### src/rtl/path_batch_ctrl_pkg.sv
// Shared types and defaults for the Monte Carlo path batch controller.
// FP12 prices are non-negative, so magnitude order is plain unsigned order of the bits.
package path_batch_ctrl_pkg;

  localparam int FP12_W          = 12;
  localparam int DEF_NUM_OF_DAYS = 8;
  localparam int DEF_NUM_PATHS   = 16;
  localparam int DEF_CNT_W       = 8;

  typedef logic [FP12_W-1:0] fp12_t;

  typedef enum logic [2:0] {
    ST_IDLE,
    ST_ISSUE,
    ST_WAIT,
    ST_RECV,
    ST_DONE
  } state_e;

  // Sign bit is always 0, so an unsigned compare orders prices correctly.
  function automatic logic fp12_ge(input fp12_t a, input fp12_t b);
    return a >= b;
  endfunction

endpackage

### src/rtl/path_batch_ctrl_if.sv
// Control, generator-stream and result signals of the batch controller.
// master = requester/generator side, slave = the controller itself.
interface path_batch_ctrl_if
  import path_batch_ctrl_pkg::*;
#(
  parameter int CNT_W = DEF_CNT_W
);

  logic             run;
  fp12_t            strike;
  fp12_t            barrier;
  logic             gen_start;
  logic             path_valid;
  fp12_t            path;
  logic             busy;
  logic             path_done;
  fp12_t            last_price;
  fp12_t            path_max;
  logic             knocked;
  logic [CNT_W-1:0] itm_count;
  logic [CNT_W-1:0] ko_count;
  logic             batch_done;

  modport master (
    output run, strike, barrier, path_valid, path,
    input  gen_start, busy, path_done, last_price, path_max, knocked,
           itm_count, ko_count, batch_done
  );

  modport slave (
    input  run, strike, barrier, path_valid, path,
    output gen_start, busy, path_done, last_price, path_max, knocked,
           itm_count, ko_count, batch_done
  );

endinterface

### src/rtl/path_batch_ctrl_path_stat.sv
// Per-path statistics: running maximum, latest sample and knock-out flag,
// plus the barrier and strike compares that classify the path.
module path_stat
  import path_batch_ctrl_pkg::*;
(
  input  logic  clk,
  input  logic  rst_n,
  input  logic  clear,
  input  logic  load,
  input  logic  update,
  input  fp12_t sample_i,
  input  fp12_t barrier_i,
  input  fp12_t strike_i,
  output fp12_t max_o,
  output fp12_t last_o,
  output logic  ko_o,
  output logic  itm_o
);

  fp12_t max_q, max_d;
  fp12_t last_q, last_d;
  logic  ko_q, ko_d;
  logic  hit_barrier;

  assign hit_barrier = fp12_ge(sample_i, barrier_i);

  always_comb begin
    max_d  = max_q;
    last_d = last_q;
    ko_d   = ko_q;
    if (clear) begin
      max_d  = '0;
      last_d = '0;
      ko_d   = 1'b0;
    end else if (load) begin
      max_d  = sample_i;
      last_d = sample_i;
      ko_d   = hit_barrier;
    end else if (update) begin
      if (sample_i > max_q) begin
        max_d = sample_i;
      end
      last_d = sample_i;
      ko_d   = ko_q | hit_barrier;
    end
  end

  always_ff @(posedge clk or negedge rst_n) begin
    if (!rst_n) begin
      max_q  <= '0;
      last_q <= '0;
      ko_q   <= 1'b0;
    end else begin
      max_q  <= max_d;
      last_q <= last_d;
      ko_q   <= ko_d;
    end
  end

  assign max_o  = max_q;
  assign last_o = last_q;
  assign ko_o   = ko_q;
  // Landing exactly on the strike is not in the money.
  assign itm_o  = !ko_q && (last_q > strike_i);

endmodule

### src/rtl/path_batch_ctrl.sv
// Batch controller: issues generator starts, consumes NUM_OF_DAYS samples per path,
// publishes per-path results and keeps saturating in-the-money / knock-out counters.
module path_batch_ctrl
  import path_batch_ctrl_pkg::*;
#(
  parameter int NUM_OF_DAYS = DEF_NUM_OF_DAYS,
  parameter int NUM_PATHS   = DEF_NUM_PATHS,
  parameter int CNT_W       = DEF_CNT_W
) (
  input logic              clk,
  input logic              rst_n,
  path_batch_ctrl_if.slave bus
);

  localparam int DAY_W = (NUM_OF_DAYS > 1) ? $clog2(NUM_OF_DAYS) : 1;
  localparam logic [DAY_W-1:0] LAST_DAY  = DAY_W'(NUM_OF_DAYS - 1);
  localparam logic [CNT_W-1:0] LAST_PATH = CNT_W'(NUM_PATHS);

  state_e           state_q, state_d;
  logic             fin_q, fin_d;
  logic             tail_q, tail_d;
  logic [DAY_W-1:0] day_q;
  logic [CNT_W-1:0] path_cnt_q;
  fp12_t            strike_q, barrier_q;
  fp12_t            last_price_q, path_max_q;
  logic             knocked_q;
  logic             path_done_q;
  logic [CNT_W-1:0] itm_cnt_q, ko_cnt_q;

  logic  accept, issue, load, update, commit;
  fp12_t stat_max, stat_last;
  logic  stat_ko, stat_itm;

  path_stat u_stat (
    .clk       (clk),
    .rst_n     (rst_n),
    .clear     (accept),
    .load      (load),
    .update    (update),
    .sample_i  (bus.path),
    .barrier_i (barrier_q),
    .strike_i  (strike_q),
    .max_o     (stat_max),
    .last_o    (stat_last),
    .ko_o      (stat_ko),
    .itm_o     (stat_itm)
  );

  // fin_q marks the cycle after the last sample, where results are committed;
  // tail_q holds RECV one more cycle after the final commit so DONE follows path_done.
  always_comb begin
    state_d = state_q;
    fin_d   = fin_q;
    tail_d  = tail_q;
    accept  = 1'b0;
    issue   = 1'b0;
    load    = 1'b0;
    update  = 1'b0;
    commit  = 1'b0;
    case (state_q)
      ST_IDLE: begin
        if (bus.run) begin
          accept  = 1'b1;
          state_d = ST_ISSUE;
        end
      end
      ST_ISSUE: begin
        issue   = 1'b1;
        fin_d   = 1'b0;
        tail_d  = 1'b0;
        state_d = ST_WAIT;
      end
      ST_WAIT: begin
        if (bus.path_valid) begin
          load    = 1'b1;
          state_d = ST_RECV;
        end
      end
      ST_RECV: begin
        if (tail_q) begin
          tail_d  = 1'b0;
          state_d = ST_DONE;
        end else if (fin_q) begin
          commit = 1'b1;
          fin_d  = 1'b0;
          if (path_cnt_q == LAST_PATH) begin
            tail_d = 1'b1;
          end else begin
            state_d = ST_ISSUE;
          end
        end else if (bus.path_valid) begin
          update = 1'b1;
          if (day_q == LAST_DAY) begin
            fin_d = 1'b1;
          end
        end
      end
      ST_DONE: begin
        state_d = ST_IDLE;
      end
      default: begin
        state_d = ST_IDLE;
      end
    endcase
  end

  always_ff @(posedge clk or negedge rst_n) begin
    if (!rst_n) begin
      state_q      <= ST_IDLE;
      fin_q        <= 1'b0;
      tail_q       <= 1'b0;
      day_q        <= '0;
      path_cnt_q   <= '0;
      strike_q     <= '0;
      barrier_q    <= '0;
      last_price_q <= '0;
      path_max_q   <= '0;
      knocked_q    <= 1'b0;
      path_done_q  <= 1'b0;
      itm_cnt_q    <= '0;
      ko_cnt_q     <= '0;
    end else begin
      state_q     <= state_d;
      fin_q       <= fin_d;
      tail_q      <= tail_d;
      path_done_q <= commit;
      if (accept) begin
        strike_q   <= bus.strike;
        barrier_q  <= bus.barrier;
        path_cnt_q <= '0;
        itm_cnt_q  <= '0;
        ko_cnt_q   <= '0;
      end
      if (issue) begin
        path_cnt_q <= path_cnt_q + CNT_W'(1);
      end
      if (load) begin
        day_q <= DAY_W'(1);
      end else if (update) begin
        day_q <= day_q + DAY_W'(1);
      end
      // Counters stop at all-ones rather than wrapping.
      if (commit) begin
        last_price_q <= stat_last;
        path_max_q   <= stat_max;
        knocked_q    <= stat_ko;
        if (stat_itm && (itm_cnt_q != '1)) begin
          itm_cnt_q <= itm_cnt_q + CNT_W'(1);
        end
        if (stat_ko && (ko_cnt_q != '1)) begin
          ko_cnt_q <= ko_cnt_q + CNT_W'(1);
        end
      end
    end
  end

  assign bus.gen_start  = (state_q == ST_ISSUE);
  assign bus.busy       = (state_q != ST_IDLE);
  assign bus.batch_done = (state_q == ST_DONE);
  assign bus.path_done  = path_done_q;
  assign bus.last_price = last_price_q;
  assign bus.path_max   = path_max_q;
  assign bus.knocked    = knocked_q;
  assign bus.itm_count  = itm_cnt_q;
  assign bus.ko_count   = ko_cnt_q;

endmodule

### src/flat_wrapper.sv
// flat-port wrapper written by rule: the top's interface ports become plain ports
module path_batch_ctrl_flat import path_batch_ctrl_pkg::*;
#(
  parameter int NUM_OF_DAYS = DEF_NUM_OF_DAYS,
  parameter int NUM_PATHS   = DEF_NUM_PATHS,
  parameter int CNT_W       = DEF_CNT_W
)
  (clk, rst_n, bus_run, bus_strike, bus_barrier, bus_path_valid, bus_path, bus_gen_start, bus_busy, bus_path_done, bus_last_price, bus_path_max, bus_knocked, bus_itm_count, bus_ko_count, bus_batch_done);
  path_batch_ctrl_if #(.CNT_W(CNT_W)) bus_i ();
  input logic clk;
  input logic rst_n;
  input wire logic [$bits(bus_i.run)-1:0] bus_run;
  input wire logic [$bits(bus_i.strike)-1:0] bus_strike;
  input wire logic [$bits(bus_i.barrier)-1:0] bus_barrier;
  input wire logic [$bits(bus_i.path_valid)-1:0] bus_path_valid;
  input wire logic [$bits(bus_i.path)-1:0] bus_path;
  output wire logic [$bits(bus_i.gen_start)-1:0] bus_gen_start;
  output wire logic [$bits(bus_i.busy)-1:0] bus_busy;
  output wire logic [$bits(bus_i.path_done)-1:0] bus_path_done;
  output wire logic [$bits(bus_i.last_price)-1:0] bus_last_price;
  output wire logic [$bits(bus_i.path_max)-1:0] bus_path_max;
  output wire logic [$bits(bus_i.knocked)-1:0] bus_knocked;
  output wire logic [$bits(bus_i.itm_count)-1:0] bus_itm_count;
  output wire logic [$bits(bus_i.ko_count)-1:0] bus_ko_count;
  output wire logic [$bits(bus_i.batch_done)-1:0] bus_batch_done;
  assign bus_i.run = bus_run;
  assign bus_i.strike = bus_strike;
  assign bus_i.barrier = bus_barrier;
  assign bus_i.path_valid = bus_path_valid;
  assign bus_i.path = bus_path;
  assign bus_gen_start = bus_i.gen_start;
  assign bus_busy = bus_i.busy;
  assign bus_path_done = bus_i.path_done;
  assign bus_last_price = bus_i.last_price;
  assign bus_path_max = bus_i.path_max;
  assign bus_knocked = bus_i.knocked;
  assign bus_itm_count = bus_i.itm_count;
  assign bus_ko_count = bus_i.ko_count;
  assign bus_batch_done = bus_i.batch_done;
  path_batch_ctrl #(.NUM_OF_DAYS(NUM_OF_DAYS), .NUM_PATHS(NUM_PATHS), .CNT_W(CNT_W)) u_core (.clk(clk), .rst_n(rst_n), .bus(bus_i));
endmodule
### config.mk
export PLATFORM = ihp-sg13g2
export DESIGN_NAME = path_batch_ctrl_flat
export DESIGN_NICKNAME = d
export VERILOG_FILES = /design/src/rtl/path_batch_ctrl_pkg.sv /design/src/rtl/path_batch_ctrl_if.sv /design/src/rtl/path_batch_ctrl_path_stat.sv /design/src/rtl/path_batch_ctrl.sv /design/src/flat_wrapper.sv
export SDC_FILE = /design/constraint.sdc
export NUM_CORES = 1
export LEC_CHECK = 0
export BUFFER_PORTS_ARGS = -buffer_cell sg13g2_buf_4
export CAP_MARGIN = 0
export CELL_PAD_IN_SITES_DETAIL_PLACEMENT = 1
export CELL_PAD_IN_SITES_GLOBAL_PLACEMENT = 2
export CORE_ASPECT_RATIO = 1.1
export CORE_MARGIN = 20
export CORE_UTILIZATION = 39
export CTS_CLUSTER_DIAMETER = 150
export DETAILED_ROUTE_END_ITERATION = 8
export HOLD_SLACK_MARGIN = 0.08
export PLACE_DENSITY = 0.83
export SYNTH_ARGS = -nofsm -noshare
export SYNTH_HDL_FRONTEND = slang
export SYNTH_SLANG_ARGS = --single-unit
export TNS_END_PERCENT = 100
### constraint.sdc
create_clock -name clk -period 1.8 [get_ports clk]
set_input_delay 0.36 -clock clk [delete_from_list [all_inputs] [get_ports clk]]
set_output_delay 0.36 -clock clk [all_outputs]
set_load 0.01 [all_outputs]
==> impl_metrics.toml, run 1 <==
[setup_path]
critPathArrivalTime_ns = 1.73
setup.worst_path.start_class = "register"
worstSetupEndpointType = "register"
critPathMaxFanout = 8
crit_type = "register to register"
critPathRequiredTime_ns = 1.98

[layout]
stdcell_count = 671
nets = 708
antenna_cells = 0
area_growth_pct = 20.1
drive_above_1_share = 0.167
fin_util = 0.480

[die]
core_mm2 = 0.0244
die_x_um = 191
num_rows = 43
tap_cells = 0
initial_core_util = 0.399
die_h_um = 206
dieArea_mm2 = 0.0393
pin_count = 85

[logic_synthesis]
yosysSeqAreaShare = 0.538
synthMuxAreaShare = 0.0897
avgSynthCellArea_um2 = 17.8
syn-cell-area_mm2 = 0.00975
synth-xor-area-share = 0.0328
ys_types = 35
yosys.area_share.simple = 0.179
syn_nets = 589
synth_comb_area_leader = "simple AND/OR/NAND/NOR gates"
synth_compound_area_frac = 0.0986
postSynthCellCount = 549
yosys_register_bits = 107
yosysWarningCount = 1

[drt]
drcViolationCount = 0
wire_per_inst_um = 30.1
num_vias = 4131
viasPerCell = 6.16
wl_metal4_um = 81
dr.pass1.iters = 4
antenna_left = 0
wl_metal2_um = 11600
wl_um = 20200
wl_metal3_um = 8520
drtIter0Drc = 146

[sta]
drv_fanout = 1
tns_ns = 0
finalCriticalPeriod_ns = 1.55
fmax_mhz = 644
hold_violations = 0
min_period_over_period = 0.863
setup_viol = 0
tightest_slew_ns = 0.299
drv_slew = 0
slew_headroom = 0.881
fin_worst_skew_ns = 0.00379
rsz0062_at_grt = "no"

[global_route]
track_usage = 0.0713
grt_max_degree = 17
grt_pass1_wl_um = 31800
grt_pass1_vias = 4556
antenna_found_initial = 0
grt-ovfl-total = 0

[outcome]
status = "finished with violations"
violations = "fanout limit"

[power_and_ir_drop]
irDropWorstVdd_mv = 4.81
p_int_mw = 7.41
power_frac_seq = 0.532
power_frac_clock = 0.204
leakage_nw = 819
swShare = 0.247
combPwrFrac = 0.263
p_sw_mw = 2.43
power.density_mw_per_mm2 = 840

[hold_path]
hold_class = "primary input to register"

[placed_design]
dp_hpwl_um = 16400
port_buffers = 84
place_inst = 649
gp_congestion = 0.507

[clock_network]
path_clk_slew_ns = 0.03
clock-root-buffer = "buf_8"
cts_tree = "done"
cts_num_sinks = 107
ctsResizeCount = 0
cts_setup_buffers = 0
h-tree-depth = 4
cts_inserted_buffers = 17
clkLatencyLatePin_ns = 0.30
cts_buffer_depth = 2
hold_buffers = 0

[job]
cap_violations = 0
metal layers:
layer,part of all wire,vias up,global-route usage
Metal1,-,2186,-
Metal2,0.57,1916,0.185
Metal3,0.42,29,0.109
Metal4,0.0040,0,0
Metal5,0,-,0
kinds of logic (layout without fill, tap and decap cells):
kind of cell           after synthesis  count (layout)
XOR/XNOR                            22              22
multiplexers                        48              48
AO/OA/AOI/OAI                       97              97
flip-flops                         107             107
AND/OR/NAND/NOR                    201             201
buffers and inverters               74             196
cell usage after synthesis, drive strengths merged:
cell	n	area, µm²
a21o	6	76.2
a21oi	12	109
a221oi	9	131
a22oi	6	65.1
and2	15	138
and3	2	25.4
and4	1	14.5
buf	29	363
dfrbpq	107	5240
inv	45	247
mux2	48	875
nand2	52	377
nand2b	29	263
nand3	29	263
nand3b	1	12.7
nand4	8	87.1
nor2	33	240
nor2b	8	79.8
nor3	11	99.8
nor4	6	76.2
o21ai	64	581
or2	4	38.1
or3	2	27.2
xnor2	11	160
xor2	11	160
worst max-delay path, stage by stage (launching register included):
cell	delay, ns
dfrbpq_1	0.24
nor2b_2	0.11
and2_2	0.14
nand3_1	0.13
nor4_2	0.20
o21ai_1	0.08
o21ai_1	0.12
buf_1	0.20
mux2_2	0.22
placed cells by master (no fill, tap or decap), drive strengths merged:
| master | synthesis | routed |
|---|---|---|
| nor4 | 6 | 6 |
| o21ai | 64 | 64 |
| or3 | 2 | 2 |
| nor3 | 11 | 11 |
| nand3b | 1 | 1 |
| inv | 45 | 50 |
| dfrbpq | 107 | 107 |
| and2 | 15 | 15 |
| nand4 | 8 | 8 |
| nand2 | 52 | 52 |
| nand2b | 29 | 29 |
| and3 | 2 | 2 |
| mux2 | 48 | 48 |
| xnor2 | 11 | 11 |
| nor2b | 8 | 8 |
| and4 | 1 | 1 |
| or2 | 4 | 4 |
| a22oi | 6 | 6 |
| a221oi | 9 | 9 |
| a21o | 6 | 6 |
| nor2 | 33 | 33 |
| nand3 | 29 | 29 |
| a21oi | 12 | 12 |
| xor2 | 11 | 11 |
| buf | 29 | 146 |
registers in the layout (all words and copies together), names as in the netlist:
signal	cells
u_core.bus.path_max	12
u_core.barrier_q	12
u_core.day_q	3
u_core.bus.last_price	12
u_core.u_stat.ko_o	1
u_core.u_stat.max_o	12
u_core.tail_q	1
u_core.path_cnt_q	8
u_core.state_q	3
u_core.bus.itm_count	8
u_core.bus.ko_count	8
u_core.bus.path_done	1
u_core.u_stat.last_o	12
u_core.bus.knocked	1
u_core.strike_q	12
u_core.fin_q	1
path summary, 6_finish.rpt:
check,start,end,slack (ns),depth (start not counted)
min in group asynchronous,rst_n,u_core.bus.itm_count[6]$_DFF_PN0_,0.28,1
worst max register to register,u_core.state_q[2]$_DFFE_PN0P_,u_core.u_stat.max_o[0]$_DFFE_PN0P_,0.25,8
max in group asynchronous,rst_n,u_core.u_stat.max_o[8]$_DFFE_PN0P_,0.96,3
worst min register to register,u_core.bus.path_max[8]$_DFFE_PN0P_,u_core.bus.path_max[8]$_DFFE_PN0P_,0.29,2
worst max-delay path,u_core.state_q[2]$_DFFE_PN0P_,u_core.u_stat.max_o[0]$_DFFE_PN0P_,0.25,8
worst min-delay path,bus_barrier[3],u_core.barrier_q[3]$_DFFE_PN0P_,0.22,3
metrics by stage:
stage                     cell area [µm²]  power, mW  worst slack (ns)  hold slack (ns)
after global routing                11700       10.4            0.0817            0.205
after CTS                           11700       9.94             0.224            0.208
after global placement              10900       7.77             0.179            0.280
after detailed placement            10900       7.90             0.159            0.283
final                               11700       9.84             0.246            0.223
after floorplan                      9750       6.78             0.256            0.273
power by group through the flow:
stage	Clock [mW]	Sequential, mW	Combinational (mW)
2_1_floorplan	0	5.17	1.61
3_3_place_gp	0	5.25	2.52
3_5_place_dp	0	5.28	2.61
4_1_cts	2.05	5.26	2.63
5_1_grt	2.12	5.35	2.90
6_report	2.01	5.24	2.59
area by class of cell:
type                    count  area [µm²]
multi-input cells         368        3900
fillers                  1606       12700
clock inverters             5        27.2
clock buffers              17         749
repair buffers            129        1550
inverters                  45         247
flip-flops and latches    107        5240
No activity file was read; power rests on OpenSTA's default activity.
==> inputs of run 2 (changes only) <==
--- a/config.mk
+++ b/config.mk
@@ -7,15 +7,15 @@
 export LEC_CHECK = 0
 export BUFFER_PORTS_ARGS = -buffer_cell sg13g2_buf_4
 export CAP_MARGIN = 0
-export CELL_PAD_IN_SITES_DETAIL_PLACEMENT = 1
-export CELL_PAD_IN_SITES_GLOBAL_PLACEMENT = 2
+export CELL_PAD_IN_SITES_DETAIL_PLACEMENT = 0
+export CELL_PAD_IN_SITES_GLOBAL_PLACEMENT = 1
 export CORE_ASPECT_RATIO = 1.1
 export CORE_MARGIN = 20
-export CORE_UTILIZATION = 39
+export CORE_UTILIZATION = 46
 export CTS_CLUSTER_DIAMETER = 150
 export DETAILED_ROUTE_END_ITERATION = 8
 export HOLD_SLACK_MARGIN = 0.08
-export PLACE_DENSITY = 0.83
+export PLACE_DENSITY = 0.82
 export SYNTH_ARGS = -nofsm -noshare
 export SYNTH_HDL_FRONTEND = slang
 export SYNTH_SLANG_ARGS = --single-unit
==> impl_metrics.toml, run 2 (synthesis gave the netlist of run 1 again) <==
[clock_network]
clock-root-buffer = "buf_8"
cts_num_sinks = 107
clkLatencyLatePin_ns = 0.30
cts_setup_buffers = 0
hold_buffers = 0
cts_tree = "done"
cts_buffer_depth = 2
ctsResizeCount = 0
path_clk_slew_ns = 0.03
h-tree-depth = 4
cts_inserted_buffers = 17

[sta]
rsz0062_at_grt = "no"
tightest_slew_ns = 0.310
fmax_mhz = 646
fin_hold_ws_ns = 0.227
setup_viol = 0
slew_headroom = 0.876
drv_fanout = 1
drv_slew = 0
min_period_over_period = 0.860
hold_violations = 0
tns_ns = 0
finalCriticalPeriod_ns = 1.55
fin_worst_skew_ns = 0.00589

[outcome]
violations = "fanout limit"
status = "finished with violations"

[setup_path]
worstSetupEndpointType = "register"
critPathRequiredTime_ns = 1.96
crit_type = "register to register"
r2r_slack_ns = 0.25
critPathMaxFanout = 6
critPathMaxStageDelay_ns = 0.26
crit_chain = "nand4_1, nor4_1, a221oi_1, o21ai_1, buf_1, nand3_1, o21ai_1"
slowest_stage = "nor4_1"
critPathArrivalTime_ns = 1.71
setup.worst_path.start_class = "register"
cpMostUsedCell = "o21ai_1"

[global_route]
track_usage = 0.0731
grt_pass1_vias = 4230
grt-ovfl-total = 0
antenna_found_initial = 0
grt_pass1_wl_um = 28600
grt_max_degree = 17

[die]
dieArea_mm2 = 0.0345
die_x_um = 179
initial_core_util = 0.478
tap_cells = 0
die_h_um = 193
core_mm2 = 0.0204
pin_count = 85
num_rows = 39

[drt]
viasPerCell = 6.07
drcViolationCount = 0
num_vias = 4102
wl_um = 18300
wire_per_inst_um = 27.1
drtIter0Drc = 177
antenna_left = 0
dr.pass1.iters = 4

[layout]
final_common_cell = "dfrbpq_1"
nets = 713
area_growth_pct = 20.5
drive_above_1_share = 0.169
antenna_cells = 0
final_cell_mix = "dfrbpq_1 (107), buf_4 (84), o21ai_1 (64)"

[placed_design]
dp_hpwl_um = 14600
port_buffers = 84
gp_congestion = 0.504

[power_and_ir_drop]
power_frac_seq = 0.535
p_int_mw = 7.41
irDropWorstVdd_mv = 13.2
p_sw_mw = 2.36
power_frac_clock = 0.205
combPwrFrac = 0.260
swShare = 0.242
power.density_mw_per_mm2 = 832
leakage_nw = 620

[hold_path]
hold_class = "primary input to register"

[job]
cap_violations = 0
run 2: cell count changes in the layout (fill, tap and decap cells not counted):
cell	previous run	this run
buf_2	2	4
buf_1	43	46
run 2: path summary, 6_finish.rpt:
check / from / to / cells past startpoint
max: u_core.bus.itm_count[0]$_DFF_PN0_ / u_core.bus.itm_count[0]$_DFF_PN0_ / 7
min in group asynchronous: rst_n / u_core.bus.itm_count[7]$_DFF_PN0_ / 1
min reg2reg: u_core.bus.last_price[3]$_DFFE_PN0P_ / u_core.bus.last_price[3]$_DFFE_PN0P_ / 2
max reg2reg: u_core.bus.itm_count[0]$_DFF_PN0_ / u_core.bus.itm_count[0]$_DFF_PN0_ / 7
max in group asynchronous: rst_n / u_core.u_stat.max_o[2]$_DFFE_PN0P_ / 4
min: bus_barrier[10] / u_core.barrier_q[10]$_DFFE_PN0P_ / 3
run 2: layer usage:
layer	track usage	wire length, µm	vias up	share of wire
Metal5	0	0	-	0
Metal4	0	293	0	0.016
Metal3	0.112	7820	69	0.43
Metal2	0.188	10200	1837	0.56
Metal1	-	-	2196	-
run 2: layout make-up:
| type | instances | area, µm² |
|---|---|---|
| clock buffers | 17 | 749 |
| clock inverters | 5 | 27.2 |
| inverters | 45 | 247 |
| flip-flops and latches | 107 | 5240 |
| repair buffers | 134 | 1590 |
| multi-input cells | 368 | 3900 |
| fillers | 1087 | 8630 |
run 2: worst max-delay path, delay by kind of cell, from the launching register on:
kind	cells	cell delay [ns]
AND/OR/NAND/NOR	3	0.60
buffers and inverters	1	0.21
AO/OA/AOI/OAI	3	0.38
flip-flops	1	0.24
run 2: power by group through the flow:
| stage | clock [mW] | combinational, mW | sequential [mW] |
|---|---|---|---|
| CTS | 2.04 | 2.57 | 5.25 |
| finish | 2.00 | 2.54 | 5.23 |
| floorplan | 0 | 1.61 | 5.17 |
| detailed placement | 0 | 2.55 | 5.27 |
| global placement | 0 | 2.50 | 5.24 |
| global route | 2.11 | 2.81 | 5.34 |
run 2: per-stage QoR:
stage          power [mW]  instances  utilization  cell area [µm²]  setup WS (ns)
6_report             9.77        676        0.577            11800          0.252
5_1_grt              10.3        676        0.577            11800         0.0495
4_1_cts              9.86        676        0.577            11800          0.242
3_5_place_dp         7.82        654        0.539            11000          0.217
3_3_place_gp         7.74        654        0.539            11000          0.232
2_1_floorplan        6.78        549            -             9750          0.256
==> inputs of run 3 (changes only) <==
--- a/config.mk
+++ b/config.mk
@@ -6,16 +6,17 @@
 export NUM_CORES = 1
 export LEC_CHECK = 0
 export BUFFER_PORTS_ARGS = -buffer_cell sg13g2_buf_4
-export CAP_MARGIN = 0
+export CAP_MARGIN = 20
 export CELL_PAD_IN_SITES_DETAIL_PLACEMENT = 0
 export CELL_PAD_IN_SITES_GLOBAL_PLACEMENT = 1
 export CORE_ASPECT_RATIO = 1.1
 export CORE_MARGIN = 20
-export CORE_UTILIZATION = 46
+export CORE_UTILIZATION = 47
+export CTS_BUF_LIST = sg13g2_buf_4 sg13g2_buf_8
 export CTS_CLUSTER_DIAMETER = 150
 export DETAILED_ROUTE_END_ITERATION = 8
 export HOLD_SLACK_MARGIN = 0.08
-export PLACE_DENSITY = 0.82
+export PLACE_DENSITY = 0.84
 export SYNTH_ARGS = -nofsm -noshare
 export SYNTH_HDL_FRONTEND = slang
 export SYNTH_SLANG_ARGS = --single-unit
==> impl_metrics.toml, run 3 (synthesis gave the netlist of run 1 again) <==
[clock_network]
clock-root-buffer = "buf_8"
h-tree-depth = 4
path_clk_slew_ns = 0.03
cts_buffer_depth = 2
cts_num_sinks = 107
cts_tree = "done"
ctsResizeCount = 0
cts_inserted_buffers = 17
hold_buffers = 0
clkLatencyLatePin_ns = 0.23
cts_setup_buffers = 0

[global_route]
antenna_found_initial = 0
metal2_usage = 0.188
track_usage = 0.0742
grt_max_degree = 17
grt_pass1_wl_um = 28600
grt-ovfl-total = 0
use_metal4 = 0
busiest_layer = "Metal2"
grt_pass1_vias = 4222
metal3_usage = 0.116

[outcome]
violations = "fanout limit"
status = "finished with violations"

[drt]
antenna_left = 0
viasPerCell = 6.09
wire_per_inst_um = 27.0
wl_metal3_um = 7930
drcViolationCount = 0
wl_um = 18100
wl_metal2_um = 9910
wl_metal4_um = 305
drtIter0Drc = 215
num_vias = 4098
dr.pass1.iters = 4

[die]
pin_count = 85
core_mm2 = 0.0202
num_rows = 39
initial_core_util = 0.483
die_x_um = 177
die_h_um = 191
dieArea_mm2 = 0.0339
tap_cells = 0

[layout]
final_cell_mix = "dfrbpq_1 (107), buf_4 (85), o21ai_1 (64)"
nFillCells = 1095
nets = 710
final_common_cell = "dfrbpq_1"
antenna_cells = 0
drive_above_1_share = 0.171
area_growth_pct = 16.8

[sta]
hold_violations = 0
fin_worst_skew_ns = 0.00420
drv_slew = 0
setup_viol = 0
finalCriticalPeriod_ns = 1.57
tns_ns = 0
worst_slack_ns = 0.228
min_period_over_period = 0.873
rsz0062_at_grt = "no"
fmax_mhz = 636
slew_headroom = 0.879
drv_fanout = 1
tightest_slew_ns = 0.304

[placed_design]
gp_congestion = 0.497
place_ws_ns = 0.136
dp_hpwl_um = 14500
port_buffers = 84

[setup_path]
critPathArrivalTime_ns = 1.69
r2r_slack_ns = 0.23
worstSetupEndpointType = "register"
crit_type = "register to register"
critPathMaxFanout = 8
setup.worst_path.start_class = "register"
critPathRequiredTime_ns = 1.91

[power_and_ir_drop]
leakage_nw = 617
irDropWorstVdd_mv = 5.34
power.density_mw_per_mm2 = 793

[hold_path]
hold_class = "register to register"

[job]
cap_violations = 0
==> run 3: layout make-up <==
class,count,area [µm²],area share
flip-flops and latches,107,5240,0.460
multi-input cells,368,3900,0.342
repair buffers,131,1570,0.138
clock buffers,17,401,0.0352
inverters,45,247,0.0217
clock inverters,5,27.2,0.00239
==> run 3: through the flow <==
stage          utilization  cell area [µm²]  instances  hold WS (ns)  total power, mW
2_1_floorplan            -             9750        549         0.273             6.78
3_3_place_gp         0.544            11000        651         0.274             7.75
3_5_place_dp         0.544            11000        651         0.279             7.83
4_1_cts              0.565            11400        673         0.276             9.10
5_1_grt              0.565            11400        673         0.278             9.51
6_report             0.565            11400        673         0.284             9.04
==> run 3: worst max-delay path, cell delays in order (launching register included) <==
cell and delay, ns:
dfrbpq_1 0.23, nor2b_2 0.12, and2_2 0.14, nand3_1 0.12, nor4_2 0.19, o21ai_1 0.07
o21ai_1 0.12, buf_1 0.22, mux2_2 0.22
==> run 3: where the power goes <==
group | switching, mW | internal (mW)
Sequential | 0.552 | 4.69
Clock | 0.562 | 0.697
Combinational | 1.15 | 1.38
Total | 2.27 | 6.77
==> run 3: final timing paths <==
path	endpoint	startpoint	cells after the start
max	u_core.u_stat.max_o[1]$_DFFE_PN0P_	u_core.state_q[2]$_DFFE_PN0P_	8
min	u_core.bus.last_price[3]$_DFFE_PN0P_	u_core.bus.last_price[3]$_DFFE_PN0P_	2
max reg2reg	u_core.u_stat.max_o[1]$_DFFE_PN0P_	u_core.state_q[2]$_DFFE_PN0P_	8
min reg2reg	u_core.bus.last_price[3]$_DFFE_PN0P_	u_core.bus.last_price[3]$_DFFE_PN0P_	2
max in group asynchronous	u_core.bus.path_max[4]$_DFFE_PN0P_	rst_n	3
min in group asynchronous	u_core.path_cnt_q[1]$_DFFE_PN0P_	rst_n	1
==> run 3: metal layers <==
| metal | up-vias | share of wire |
|---|---|---|
| Metal2 | 1862 | 0.55 |
| Metal5 | - | 0 |
| Metal4 | 0 | 0.017 |
| Metal1 | 2197 | - |
| Metal3 | 39 | 0.44 |
